File: src/rtl/gradient_pkg.sv
// Shared types and helpers for the gradient stream unit (optional build macro: GRADIENT_HALF_EN).
package gradient_pkg;

  localparam int unsigned PIX_MAX = 64;

  typedef enum logic [1:0] {
    FILL0  = 2'd0,
    FILL1  = 2'd1,
    STREAM = 2'd2
  } state_e;

  // Exact difference of two zero-extended pixels; callers keep the low PIX_W+1 bits.
  function automatic logic [PIX_MAX:0] pix_diff(input logic [PIX_MAX-1:0] a,
                                                input logic [PIX_MAX-1:0] b);
    return {1'b0, a} - {1'b0, b};
  endfunction

  function automatic int unsigned pix_lsb(input int unsigned idx, input int unsigned w);
    return idx * w;
  endfunction

endpackage

File: src/rtl/gradient_row_calc.sv
// Combinational SIDE-wide Ix/Iy/It row from the 3-row window and the incoming row.
// GRADIENT_HALF_EN halves Ix and Iy with an arithmetic shift.
module gradient_row_calc
  import gradient_pkg::*;
#(
  parameter  int SIDE     = 3,
  parameter  int PIX_W    = 32,
  localparam int OUT_W    = PIX_W + 1,
  localparam int ROW_BITS = (SIDE + 2) * PIX_W
) (
  input  logic [ROW_BITS-1:0]   prev,
  input  logic [ROW_BITS-1:0]   mid,
  input  logic [ROW_BITS-1:0]   mid_nxt,
  input  logic [ROW_BITS-1:0]   cur,
  output logic [SIDE*OUT_W-1:0] ix,
  output logic [SIDE*OUT_W-1:0] iy,
  output logic [SIDE*OUT_W-1:0] it
);

  for (genvar j = 0; j < SIDE; j++) begin : g_col
    localparam int C = j + 1;
    logic signed [OUT_W-1:0] ix_raw;
    logic signed [OUT_W-1:0] iy_raw;
    logic signed [OUT_W-1:0] it_raw;

    assign ix_raw = OUT_W'(pix_diff(PIX_MAX'(mid[pix_lsb(C+1, PIX_W) +: PIX_W]),
                                    PIX_MAX'(mid[pix_lsb(C-1, PIX_W) +: PIX_W])));
    assign iy_raw = OUT_W'(pix_diff(PIX_MAX'(cur[pix_lsb(C, PIX_W) +: PIX_W]),
                                    PIX_MAX'(prev[pix_lsb(C, PIX_W) +: PIX_W])));
    assign it_raw = OUT_W'(pix_diff(PIX_MAX'(mid_nxt[pix_lsb(C, PIX_W) +: PIX_W]),
                                    PIX_MAX'(mid[pix_lsb(C, PIX_W) +: PIX_W])));

`ifdef GRADIENT_HALF_EN
    assign ix[pix_lsb(j, OUT_W) +: OUT_W] = ix_raw >>> 1;
    assign iy[pix_lsb(j, OUT_W) +: OUT_W] = iy_raw >>> 1;
`else
    assign ix[pix_lsb(j, OUT_W) +: OUT_W] = ix_raw;
    assign iy[pix_lsb(j, OUT_W) +: OUT_W] = iy_raw;
`endif
    assign it[pix_lsb(j, OUT_W) +: OUT_W] = it_raw;
  end

  // Border columns only feed Ix through mid; elsewhere they are not needed.
  logic unused_edges;
  assign unused_edges = ^{prev[0 +: PIX_W], prev[(SIDE+1)*PIX_W +: PIX_W],
                          mid_nxt[0 +: PIX_W], mid_nxt[(SIDE+1)*PIX_W +: PIX_W],
                          cur[0 +: PIX_W], cur[(SIDE+1)*PIX_W +: PIX_W]};

endmodule

File: src/rtl/gradient_stream_unit.sv
// Streaming tile gradient engine: 3-row window, fill/stream FSM, registered output row.
// Build macro GRADIENT_HALF_EN selects halved Ix/Iy (see gradient_row_calc).
module gradient_stream_unit
  import gradient_pkg::*;
#(
  parameter  int SIDE     = 3,
  parameter  int PIX_W    = 32,
  localparam int OUT_W    = PIX_W + 1,
  localparam int ROW_W    = (SIDE > 1) ? $clog2(SIDE) : 1,
  localparam int ROW_BITS = (SIDE + 2) * PIX_W
) (
  input  logic                  clk,
  input  logic                  reset,
  input  logic                  in_val,
  output logic                  in_rdy,
  input  logic [ROW_BITS-1:0]   in_cur,
  input  logic [ROW_BITS-1:0]   in_nxt,
  output logic                  out_val,
  input  logic                  out_rdy,
  output logic [SIDE*OUT_W-1:0] out_ix,
  output logic [SIDE*OUT_W-1:0] out_iy,
  output logic [SIDE*OUT_W-1:0] out_it,
  output logic [ROW_W-1:0]      out_row,
  output logic                  out_last
);

  localparam int               CNT_W     = $clog2(SIDE + 2);
  localparam logic [CNT_W-1:0] LAST_ROW  = CNT_W'(SIDE + 1);
  localparam logic [CNT_W-1:0] FIRST_OUT = CNT_W'(2);

  state_e                 state_q, state_d;
  logic [CNT_W-1:0]       row_cnt_q, row_cnt_d;
  logic [ROW_BITS-1:0]    prev_q, prev_d, mid_q, mid_d, mid_nxt_q, mid_nxt_d;
  logic                   out_val_q, out_val_d, out_last_q, out_last_d;
  logic [ROW_W-1:0]       out_row_q, out_row_d;
  logic [SIDE*OUT_W-1:0]  out_ix_q, out_ix_d, out_iy_q, out_iy_d, out_it_q, out_it_d;
  logic [SIDE*OUT_W-1:0]  calc_ix, calc_iy, calc_it;
  logic                   accept, emit, tile_end;

  // Handshake: a row moves on a clk edge with val && rdy; a new input row may be
  // taken while the held output drains, and outputs stay frozen while out_val && !out_rdy.
  assign in_rdy = !out_val_q || out_rdy;
  assign accept = in_val && in_rdy;

  always_ff @(posedge clk) begin
    if (!reset) state_q <= FILL0;
    else        state_q <= state_d;
  end

  always_comb begin
    state_d = state_q;
    if (accept) begin
      unique case (state_q)
        FILL0:   state_d = FILL1;
        FILL1:   state_d = STREAM;
        STREAM:  if (row_cnt_q == LAST_ROW) state_d = FILL0;
        default: state_d = FILL0;
      endcase
    end
  end

  always_comb begin
    emit     = accept && (state_q == STREAM);
    tile_end = emit && (row_cnt_q == LAST_ROW);
  end

  gradient_row_calc #(.SIDE(SIDE), .PIX_W(PIX_W)) u_row_calc (
    .prev    (prev_q),
    .mid     (mid_q),
    .mid_nxt (mid_nxt_q),
    .cur     (in_cur),
    .ix      (calc_ix),
    .iy      (calc_iy),
    .it      (calc_it)
  );

  always_comb begin
    row_cnt_d  = row_cnt_q;
    prev_d     = prev_q;
    mid_d      = mid_q;
    mid_nxt_d  = mid_nxt_q;
    out_val_d  = out_val_q;
    out_last_d = out_last_q;
    out_row_d  = out_row_q;
    out_ix_d   = out_ix_q;
    out_iy_d   = out_iy_q;
    out_it_d   = out_it_q;
    if (accept) begin
      row_cnt_d = tile_end ? '0 : row_cnt_q + CNT_W'(1);
      prev_d    = mid_q;
      mid_d     = in_cur;
      mid_nxt_d = in_nxt;
    end
    if (emit) begin
      out_val_d  = 1'b1;
      out_last_d = tile_end;
      out_row_d  = ROW_W'(row_cnt_q - FIRST_OUT);
      out_ix_d   = calc_ix;
      out_iy_d   = calc_iy;
      out_it_d   = calc_it;
    end else if (out_rdy) begin
      out_val_d = 1'b0;
    end
  end

  always_ff @(posedge clk) begin
    if (!reset) begin
      row_cnt_q  <= '0;
      prev_q     <= '0;
      mid_q      <= '0;
      mid_nxt_q  <= '0;
      out_val_q  <= 1'b0;
      out_last_q <= 1'b0;
      out_row_q  <= '0;
      out_ix_q   <= '0;
      out_iy_q   <= '0;
      out_it_q   <= '0;
    end else begin
      row_cnt_q  <= row_cnt_d;
      prev_q     <= prev_d;
      mid_q      <= mid_d;
      mid_nxt_q  <= mid_nxt_d;
      out_val_q  <= out_val_d;
      out_last_q <= out_last_d;
      out_row_q  <= out_row_d;
      out_ix_q   <= out_ix_d;
      out_iy_q   <= out_iy_d;
      out_it_q   <= out_it_d;
    end
  end

  assign out_val  = out_val_q;
  assign out_last = out_last_q;
  assign out_row  = out_row_q;
  assign out_ix   = out_ix_q;
  assign out_iy   = out_iy_q;
  assign out_it   = out_it_q;

endmodule

File: config.mk
export PLATFORM = asap7
export DESIGN_NAME = gradient_stream_unit
export DESIGN_NICKNAME = d
export VERILOG_FILES = /design/src/rtl/gradient_pkg.sv /design/src/rtl/gradient_row_calc.sv /design/src/rtl/gradient_stream_unit.sv
export SDC_FILE = /design/constraint.sdc
export NUM_CORES = 2
export LEC_CHECK = 0
export ABC_AREA = 1
export BUFFER_PORTS_ARGS = -buffer_cell BUFx2_ASAP7_75t_R
export CORE_ASPECT_RATIO = 1.1
export CORE_MARGIN = 1
export CORE_UTILIZATION = 62
export CORNER = TC
export DETAILED_ROUTE_END_ITERATION = 8
export PLACE_DENSITY = 0.85
export SKIP_CTS_REPAIR_TIMING = 1
export SYNTH_ARGS = -nofsm -noshare
export SYNTH_HDL_FRONTEND = slang
export SYNTH_SLANG_ARGS = --single-unit
File: constraint.sdc
# times in ps, capacitances in fF
create_clock -name clk -period 895 [get_ports clk]
set_input_delay 179 -clock clk [delete_from_list [all_inputs] [get_ports clk]]
set_output_delay 179 -clock clk [all_outputs]
set_load 1 [all_outputs]
File: asap7_excerpts/config.mk
# Some lines of asap7/config.mk
# The design's config.mk overrides what is set with ?=.
export DONT_USE_CELLS          = *x1p*_ASAP7* *xp*_ASAP7*
export DONT_USE_CELLS          += SDF* ICG*
export PLACE_DENSITY ?= 0.60
export MIN_ROUTING_LAYER       ?= M2
export MIN_CLK_ROUTING_LAYER   ?= M4
export MAX_ROUTING_LAYER       ?= M7
File: asap7_excerpts/tech.lef
# Some lines of asap7/lef/asap7_tech_1x_201209.lef
LAYER M2
  TYPE ROUTING ;
  DIRECTION HORIZONTAL ;
  WIDTH 0.018 ;
  PITCH 0.045 0.036 ;
END M2
LAYER M3
  TYPE ROUTING ;
  DIRECTION VERTICAL ;
  PITCH 0.036 ;
  WIDTH 0.018 ;
END M3
LAYER M4
  TYPE ROUTING ;
  DIRECTION HORIZONTAL ;
  PITCH 0.048 ;
  WIDTH 0.024 ;
END M4
LAYER M5
  TYPE ROUTING ;
  DIRECTION VERTICAL ;
  PITCH 0.048 ;
  WIDTH 0.024 ;
END M5
LAYER M6
  TYPE ROUTING ;
  DIRECTION HORIZONTAL ;
  PITCH 0.064 ;
  WIDTH 0.032 ;
END M6
LAYER M7
  TYPE ROUTING ;
  DIRECTION VERTICAL ;
  PITCH 0.064 ;
  WIDTH 0.032 ;
  TYPE ROUTING ;
  DIRECTION VERTICAL ;
END M7
# Some lines of asap7/lef/asap7sc7p5t_28_R_1x_220121a.lef
SITE asap7sc7p5t
  CLASS CORE ;
  SIZE 0.054 BY 0.270 ;
END asap7sc7p5t
File: asap7_excerpts/setRC.tcl
# Some lines of asap7/setRC.tcl
# kohm/um and fF/um, for estimates until the routed wires are extracted.
set_layer_rc -layer M2 -resistance 4.62311E-02 -capacitance 1.84542E-01
set_layer_rc -layer M3 -resistance 3.63251E-02 -capacitance 1.53955E-01
set_layer_rc -layer M4 -resistance 2.03083E-02 -capacitance 1.89434E-01
set_layer_rc -layer M5 -resistance 1.93005E-02 -capacitance 1.71593E-01
set_layer_rc -layer M6 -resistance 1.18619E-02 -capacitance 1.76146E-01
set_layer_rc -layer M7 -resistance 1.25311E-02 -capacitance 1.47030E-01
set_wire_rc -signal -resistance 3.23151E-02 -capacitance 1.73323E-01
set_wire_rc -clock -resistance 5.13971E-02 -capacitance 1.44549E-01
File: asap7_excerpts/cells.lib
/* An excerpt, not the whole library; the values are those that the flow read. It holds, for a
   selection of cell families, the type with the most total area after synthesis. Some cells of the
   worst setup path after layout are included. Some of that path's arcs have their delay table, with
   only the index points near the path's slews and loads. Of an arc's conditions, only those that
   set its delay on the path are kept. Units and nominal conditions, the same in each file, are
   given once. Everything else is left out. */
/* asap7/lib/NLDM/asap7sc7p5t_AO_RVT_TT_nldm_211120.lib.gz */
library (asap7sc7p5t_AO_RVT_TT_nldm_211120) {
  delay_model : table_lookup;
  capacitive_load_unit (1,ff);
  leakage_power_unit : "1pW";
  time_unit : "1ps";
  voltage_unit : "1V";
  nom_temperature : 25;
  nom_voltage : 0.7;
  operating_conditions (PVT_0P7V_25C) {
    process : 1;
    temperature : 25;
    voltage : 0.7;
  }
  cell (AOI21x1_ASAP7_75t_R) {
    area : 0.11664;
    leakage_power () {
      value : 126.959;
    }
    pin (Y) {
      direction : output;
      function : "(!A1 * !B) + (!A2 * !B)";
    }
    pin (A1) {
      direction : input;
      capacitance : 1.11252;
    }
    pin (A2) {
      direction : input;
      capacitance : 0.963289;
    }
    pin (B) {
      direction : input;
      capacitance : 1.13437;
    }
  }
}
/* asap7/lib/NLDM/asap7sc7p5t_INVBUF_RVT_TT_nldm_220122.lib.gz */
library (asap7sc7p5t_INVBUF_RVT_TT_nldm_211120) {
  lu_table_template (delay_template_7x7_x1) {
    variable_1 : input_net_transition;
    variable_2 : total_output_net_capacitance;
  }
  cell (BUFx3_ASAP7_75t_R) {
    area : 0.08748;
    pin (Y) {
      direction : output;
      function : "A";
      timing () {
        related_pin : "A";
        timing_sense : positive_unate;
        timing_type : combinational;
        cell_rise (delay_template_7x7_x1) {
          index_1 ("10, 20, 40, 80, 160, 320");
          index_2 ("23.04, 46.08, 92.16");
          values ( \
            "46.9681, 77.5072, 138.462", \
            "50.1283, 80.6707, 141.619", \
            "55.5787, 85.9752, 146.954", \
            "62.842, 93.3083, 154.336", \
            "72.6131, 103.187, 164.469", \
            "85.4655, 115.86, 176.886" \
          );
        }
      }
    }
    pin (A) {
      direction : input;
      capacitance : 0.62959;
    }
  }
}
/* asap7/lib/NLDM/asap7sc7p5t_OA_RVT_TT_nldm_211120.lib.gz */
library (asap7sc7p5t_OA_RVT_TT_nldm_211120) {
  lu_table_template (delay_template_7x7_x1) {
    variable_1 : input_net_transition;
    variable_2 : total_output_net_capacitance;
  }
  cell (OA21x2_ASAP7_75t_R) {
    area : 0.10206;
    leakage_power () {
      value : 177.822;
    }
    pin (Y) {
      direction : output;
      function : "(A1 * B) + (A2 * B)";
      timing () {
        related_pin : "B";
        timing_sense : positive_unate;
        timing_type : combinational;
        when : "(A1 * !A2)";
        cell_rise (delay_template_7x7_x1) {
          index_1 ("10, 20");
          index_2 ("1.44, 2.88");
          values ( \
            "22.9436, 26.6196", \
            "25.2324, 28.9025" \
          );
        }
      }
    }
    pin (A1) {
      direction : input;
      capacitance : 0.554684;
    }
    pin (A2) {
      direction : input;
      capacitance : 0.584891;
    }
    pin (B) {
      direction : input;
      capacitance : 0.572654;
    }
  }
}
/* asap7/lib/NLDM/asap7sc7p5t_SEQ_RVT_TT_nldm_220123.lib */
library (asap7sc7p5t_SEQ_RVT_TT_nldm_220123) {
  cell (DFFHQNx1_ASAP7_75t_R) {
    area : 0.2916;
    leakage_power () {
      value : 229.737;
    }
    pin (QN) {
      direction : output;
      function : "IQN";
    }
    pin (CLK) {
      direction : input;
      capacitance : 0.474736;
    }
    pin (D) {
      direction : input;
      capacitance : 0.558822;
    }
    ff (IQN,IQNN) {
      clocked_on : "CLK";
      next_state : "!D";
    }
  }
}
/* asap7/lib/NLDM/asap7sc7p5t_SIMPLE_RVT_TT_nldm_211120.lib.gz */
library (asap7sc7p5t_SIMPLE_RVT_TT_nldm_211120) {
  lu_table_template (delay_template_7x7_x1) {
    variable_1 : input_net_transition;
    variable_2 : total_output_net_capacitance;
  }
  cell (NAND2x1_ASAP7_75t_R) {
    area : 0.08748;
    leakage_power () {
      value : 91.2355;
    }
    pin (Y) {
      direction : output;
      function : "(!A) + (!B)";
    }
    pin (A) {
      direction : input;
      capacitance : 0.990183;
    }
    pin (B) {
      direction : input;
      capacitance : 0.990331;
    }
  }
  cell (NAND2x2_ASAP7_75t_R) {
    area : 0.1458;
    pin (Y) {
      direction : output;
      function : "(!A) + (!B)";
      timing () {
        related_pin : "B";
        timing_sense : negative_unate;
        timing_type : combinational;
        cell_rise (delay_template_7x7_x1) {
          index_1 ("20, 40");
          index_2 ("5.76, 11.52");
          values ( \
            "22.8014, 34.3481", \
            "30.0821, 42.0118" \
          );
        }
      }
    }
    pin (A) {
      direction : input;
      capacitance : 1.92205;
    }
    pin (B) {
      direction : input;
      capacitance : 2.03952;
    }
  }
  cell (NOR2x1_ASAP7_75t_R) {
    area : 0.08748;
    leakage_power () {
      value : 82.0628;
    }
    pin (Y) {
      direction : output;
      function : "(!A * !B)";
    }
    pin (A) {
      direction : input;
      capacitance : 1.00136;
    }
    pin (B) {
      direction : input;
      capacitance : 1.01718;
    }
  }
  cell (OR2x2_ASAP7_75t_R) {
    area : 0.08748;
    pin (Y) {
      direction : output;
      function : "(A) + (B)";
      timing () {
        related_pin : "B";
        timing_sense : positive_unate;
        timing_type : combinational;
        cell_fall (delay_template_7x7_x1) {
          index_1 ("5, 10, 20");
          index_2 ("2.88, 5.76, 11.52");
          values ( \
            "26.1801, 31.8515, 41.8772", \
            "27.5225, 33.2169, 43.2571", \
            "30.7461, 36.4453, 46.491" \
          );
        }
      }
    }
    pin (A) {
      direction : input;
      capacitance : 0.506717;
    }
    pin (B) {
      direction : input;
      capacitance : 0.520764;
    }
  }
}
### After elaboration in Yosys (flattened, before gate mapping)

Index checks and enable logic that the tools add are counted.

| operators by class | value |
|---|---|
| multiplexer cells | 5 |
| divide/modulo/power cells | 0 |
| shift operators | 0 |
| bitwise gates (word level) | 0 |
| eq/ne operators | 4 |
| $mul | 0 |
| order comparisons | 0 |
| add/subtract/negate cells | 11 |
| reductions and logical operators | 8 |

Operators with widths:

| cell | count |
|---|---|
| subtractor 32 x 32 -> 33 bit | 9 |
| case mux 2 bit (3 select lines) | 1 |
| adder 3 x 1 -> 3 bit, second input constant | 1 |
| equality test 3 bit, second input constant | 1 |
| logical AND 1 bit | 3 |
| 2-to-1 mux 3 bit | 1 |
| equality test 2 x 1 -> 1 bit, second input constant | 1 |
| equality test 2 bit, second input constant | 1 |
| logical NOT 2 bit | 1 |
| 2-to-1 mux 1 bit | 2 |
| 2-to-1 mux 2 bit | 1 |
| inequality test 2 x 1 -> 1 bit, second input constant | 1 |
| AND reduction 2 bit | 1 |
| nonzero test 2 bit | 1 |
| subtractor 2 bit, second input constant | 1 |
| logical NOT 1 bit | 1 |
| logical OR 1 bit | 1 |

| storage, ports and cells | value |
|---|---|
| latch bits | 0 |
| memories | 0 |
| output and inout port bits | 302 |
| RAM bits | 0 |
| bits in registers | 722 |
| ROM bits | 0 |

### Depth between registers and ports, before layout

| logic depth | value |
|---|---|
| depth in word-level cells | 6 |
| depth in mapped cells | 13 |

### Cells and area by module

From an unflattened synthesis, not the netlist that was laid out.

| second synthesis, totals | value |
|---|---|
| cells, all modules | 8373 |
| area, all modules | 960.764 um2 |

By module, submodules not included:

| module | cells each | times used | area an instance (um2) |
|---|---|---|---|
| gradient_stream_unit | 3723 | 1 | 487.934 |
| gradient_row_calc | 4650 | 1 | 472.829 |

### Worst setup path after synthesis

No wires, ideal clock.

| timing path | value |
|---|---|
| kind | input port to flip-flop |
| from | input out_rdy |
| to | register out_iy_q[67], in the netlist out_iy[67] |
| data arrival time | 401.7 ps |
| path slack | 475.0 ps |
| buffers on the path | 4 |
| stages on the path | 11 |
| cells stage by stage | OR2x2 > BUFx6f > NAND2x2 > INVx2 > NAND2x2 > NOR2x1 > INVx2 > BUFx6f > BUFx4f > BUFx2 > OA21x2 |

| between the ends | value |
|---|---|
| cells in the longest elaborated chain, start to end | 3 |

RTL lines:

| element | line | text |
|---|---|---|
| start, declared | gradient_stream_unit.sv:19 | `input logic out_rdy,` |
| logical OR 1 bit | gradient_stream_unit.sv:42 | `assign in_rdy = !out_val_q \|\| out_rdy;` |
| net in_rdy | gradient_stream_unit.sv:15 | `output logic in_rdy,` |
| logical AND 1 bit | gradient_stream_unit.sv:43 | `assign accept = in_val && in_rdy;` |
| logical AND 1 bit | gradient_stream_unit.sv:63 | `emit = accept && (state_q == STREAM);` |
| end signal, assigned | gradient_stream_unit.sv:127 | `out_iy_q <= out_iy_d;` |
| end, declared | gradient_stream_unit.sv:36 | `logic [SIDE*OUT_W-1:0] out_ix_q, out_ix_d, out_iy_q, out_iy_d, out_it_q, out_it_d;` |

The timed path passes the listed nets, and every way through them passes these cells.
A chain may end at the register's enable or synchronous reset.

### Worst setup path after layout

| timing path | value |
|---|---|
| from | input out_rdy |
| to | register mid_q[91] |

| between the ends | value |
|---|---|
| cells in the longest elaborated chain, start to end | 2 |

RTL lines:

| element | line | text |
|---|---|---|
| logical OR 1 bit | gradient_stream_unit.sv:42 |  |
| logical AND 1 bit | gradient_stream_unit.sv:43 |  |
| end signal, assigned | gradient_stream_unit.sv:121 | `mid_q <= mid_d;` |
| end, declared | gradient_stream_unit.sv:33 | `logic [ROW_BITS-1:0] prev_q, prev_d, mid_q, mid_d, mid_nxt_q, mid_nxt_d;` |

No other way between the ends.

### Use of the excerpt's cells after synthesis

Instances and area:

| cell type | count | area (um2) |
|---|---|---|
| DFFHQNx1 | 658 | 191.873 |
| AOI21x1 | 1023 | 119.323 |
| NOR2x1 | 828 | 72.433 |
| OA21x2 | 699 | 71.340 |
| NAND2x1 | 734 | 64.210 |
| BUFx3 | 61 | 5.336 |
| OR2x2 | 56 | 4.899 |
| NAND2x2 | 3 | 0.437 |
| other types (25) | 2692 | 246.839 |
| total | 6754 | 776.691 |

### Cell delays on the worst setup path of the routed design

Extracted parasitics: loads include the wires, and delays are computed at the effective capacitance, not at the whole load.

| start of the path | value |
|---|---|
| kind | input port to flip-flop |
| input arrival | 179.0 ps |

Arcs:

| cell type | arc | transitions | wire delay to the input (ps) | slew at the input (ps) | output load (fF) | cell delay (ps) | arrival at the output (ps) |
|---|---|---|---|---|---|---|---|
| BUFx2 | A->Y | fall->fall | 0.0 | 0.1 | 0.55 | 14.9 | 194.0 |
| OR2x2 | B->Y | fall->fall | 0.0 | 6.7 | 4.03 | 28.8 | 222.8 |
| NAND2x2 | B->Y | fall->rise | 0.3 | 20.6 | 5.81 | 22.7 | 245.7 |
| BUFx3 | A->Y | rise->rise | 0.9 | 33.2 | 42.15 | 66.0 | 312.6 |
| BUFx10 | A->Y | rise->rise | 4.7 | 143.4 | 127.29 | 65.4 | 382.7 |
| BUFx3 | A->Y | rise->rise | 83.1 | 280.4 | 46.68 | 100.1 | 566.0 |
| OA21x2 | A1->Y | rise->rise | 28.3 | 178.4 | 0.67 | 48.9 | 643.1 |
| OA21x2 | B->Y | rise->rise | 0.0 | 13.9 | 0.89 | 22.4 | 665.6 |

| at the end point | value |
|---|---|
| data arrival time | 665.7 ps |
| data required time | 975.9 ps |
| path slack | 310.2 ps |

==> impl_metrics.yaml <==
sta:
  fin_crit_sh_pct: 65.3
  relSlewSlack_pct: 3.17
  fmax_ghz: 1.71
  whs_ps: 56.6
  hold_viol_final: 0
  skew_ps: 12.6
  worst_pin_slew_ps: 310
  final_max_slew_viol_count: 0
  min_period_ps: 585
  final.setup.tns_ps: 0
  setup_viol: 0
  grt_setup_unrepaired: "false"
logic_synthesis:
  synth_top_area_share_pct: 24.7
  yosysSeqAreaShare_pct: 24.7
  avgSynthCellArea_um2: 0.115
  syn-num-nets: 7087
  ys.flop_type: "DFFHQNx1"
  synth_cells: 6754
  synth_top_area_cell: "DFFHQNx1"
  synth_cell_types: 33
  yosys-top-cells-area: "DFFHQNx1 (25%), AOI21x1 (15%), NOR2x1 (9.3%)"
  async_flop_share_pct: 0
  ys_seq_elements: 658
  syn_area_um2: 777
  synth_warnings: 1
final_layout:
  instances_no_fill: 7429
  layout_common_cells: "AOI21x1 (1023), INVx1 (978), NOR2x1 (828), NAND2x1 (734), OA21x2 (699)"
  n_fill_cell: 6659
  drive_gt1_share_pct: 28.6
  antennaDiodeCount: 0
  fin_nets: 7394
  stdcell_area_um2: 821
  area_delta_synth_final_pct: 5.75
  final_common_cell: "AOI21x1"
critical_path:
  critPathLaunch: "out_rdy"
  r2r-start: "out_val"
  ff2ff_path_depth: 7
  worstSetupEndpointType: "flop"
  worst_setup_path_start_kind: "primary input"
  r2r-end: "mid_q[91]"
  critPathArrivalTime_ps: 666
  ff2ff_setup_slack_ps: 346
  crit_type: "primary input to flop"
  cp.required_ps: 976
  path_max_fanout: 164
grt:
  grt_max_degree: 166
  grtUsageTotal_pct: 16.2
  m2_usage_pct: 34.9
  use_m4_pct: 4.36
  m3_usage_pct: 35.8
  busiest_layer: "M3"
  grt_pass1_wl_mm: 28.9
  overflow: 0
  grt_pass1_vias: 52300
min_path:
  hold_depth: 1
  whs_endpoint: "out_row[1]"
  hold_start: "row_cnt_q[1]"
  hold_class: "flop to flop"
power:
  netSwitchingPower_mw: 1.11
  power_frac_seq_pct: 35.6
  p_per_area_mw_per_mm2: 3450
  p_comb_share_pct: 40.1
  p_int_mw: 1.72
  switching_share_pct: 39.1
  peakVddDrop_mv: 1.63
  p_leak_nw: 677
  clkPwrFrac_pct: 24.2
placement:
  portBuffers: 561
  dp_cells: 7362
  placed_cell_area_um2: 804
  finalWeightedCongestion: 0.642
  post-dp-hpwl_mm: 15.8
clock_tree:
  cts_tree: "built"
  clockRootBuffer: "BUFx8"
  cts_buffer_depth: 3
  clkSinkCount: 658
  cts_buffers: 39
  clk_pin_slew_ps: 20
  clk-insertion-delay-late_ps: 105
  htreeDepth: 2
drt:
  dr_total_vias: 57300
  wl_mm: 19.4
  first_iter_violations: 1008
  antenna_left: 0
  drc: 0
  vias_per_cell: 7.71
  dr.pass1.iters: 4
  wire_per_inst_um: 2.61
floorplanning:
  initial_core_util_pct: 62.3
  ios: 626
  die_x_um: 35.7
  die_area_mm2: 0.00140
  core_area_mm2: 0.00125
  rows: 137
  die_y_um: 39.1
run_status:
  outcome: "finished clean"
job:
  cap_viol_max_count: 0
cell type report:
type                    instances  area [um^2]  share of cell area (%)
inverters                     987         43.5                    5.30
well taps                     343         10.0                    1.22
clock inverters                12         2.10                   0.256
multi-input cells            4793          515                    62.7
flip-flops and latches        658          192                    23.4
repair buffers                582         44.5                    5.41
clock buffers                  54         14.7                    1.79
worst max-delay path: stages:
cell,delay (ps)
BUFx2,15
OR2x2,29
NAND2x2,23
BUFx3,66
BUFx10,65
BUFx3,100
OA21x2,49
OA21x2,22
cell usage after synthesis, types with 8 or more instances:
cell,instances
OR2x2,56
FAx1,9
INVx2,8
OAI22x1,10
NAND2x1,734
AOI21x1,1023
AO21x1,296
OAI21x1,406
INVx1,979
BUFx6f,12
NAND3x1,69
OA21x2,699
MAJx2,11
NOR2x1,828
DFFHQNx1,658
OA211x2,52
BUFx12f,10
BUFx2,230
BUFx3,61
AOI22x1,11
AND2x2,108
XOR2x2,310
AND3x1,9
XNOR2x2,132
kinds of logic (layout without fill, tap and decap cells):
logic type | after synthesis | in the layout | synth area share [%]
AOI/OAI and AO/OA | 2509 | 2509 | 35.5
DFF | 658 | 658 | 24.7
xor gates and xnor gates | 444 | 444 | 9.17
and+or+nand+nor | 1820 | 1820 | 21.2
buffers and inverters | 1303 | 1635 | 9.03
adders and majority gates | 20 | 20 | 0.422
worst max path at each step:
stage | to | slack [ps]
after floorplan | out_iy[67] | 475
after global placement | mid_q[94] | 262
after detailed placement | mid_q[17] | 261
after CTS | mid_q[17] | 373
after global routing | out_it[71] | 326
final | mid_q[91] | 310
per-layer routing:
metal	share of wire, %	wire (um)
M2	32	6270
M3	52	9980
M4	13	2430
M7	0	0
M5	3.6	692
M6	0.031	6
sequential cells by signal, summed over array words and instances (netlist names):
| signal | count |
|---|---|
| mid_q | 160 |
| out_it | 99 |
| out_ix | 99 |
| out_iy | 99 |
| mid_nxt_q | 96 |
| prev_q | 96 |
| row_cnt_q | 3 |
| out_row | 2 |
| state_q | 2 |
| out_last | 1 |
| out_val | 1 |
stage by stage:
| step | total power [mW] | util (%) | setup WS, ps |
|---|---|---|---|
| floorplan | 2.00 | - | 475 |
| CTS | 2.82 | 65.9 | 373 |
| detailed placement | 2.16 | 64.5 | 261 |
| global route | 2.90 | 65.9 | 326 |
| finish | 2.83 | 65.9 | 310 |
| global placement | 2.15 | 64.5 | 262 |
power groups by stage:
stage / Clock [mW] / Sequential, mW / Combinational (mW)
after detailed placement: 0 / 1.04 / 1.12
after global routing: 0.712 / 1.01 / 1.18
final: 0.686 / 1.01 / 1.14
after floorplan: 0 / 0.997 / 1.00
after global placement: 0 / 1.04 / 1.11
after CTS: 0.687 / 1.01 / 1.13
No activity file was read; power rests on OpenSTA's default activity.
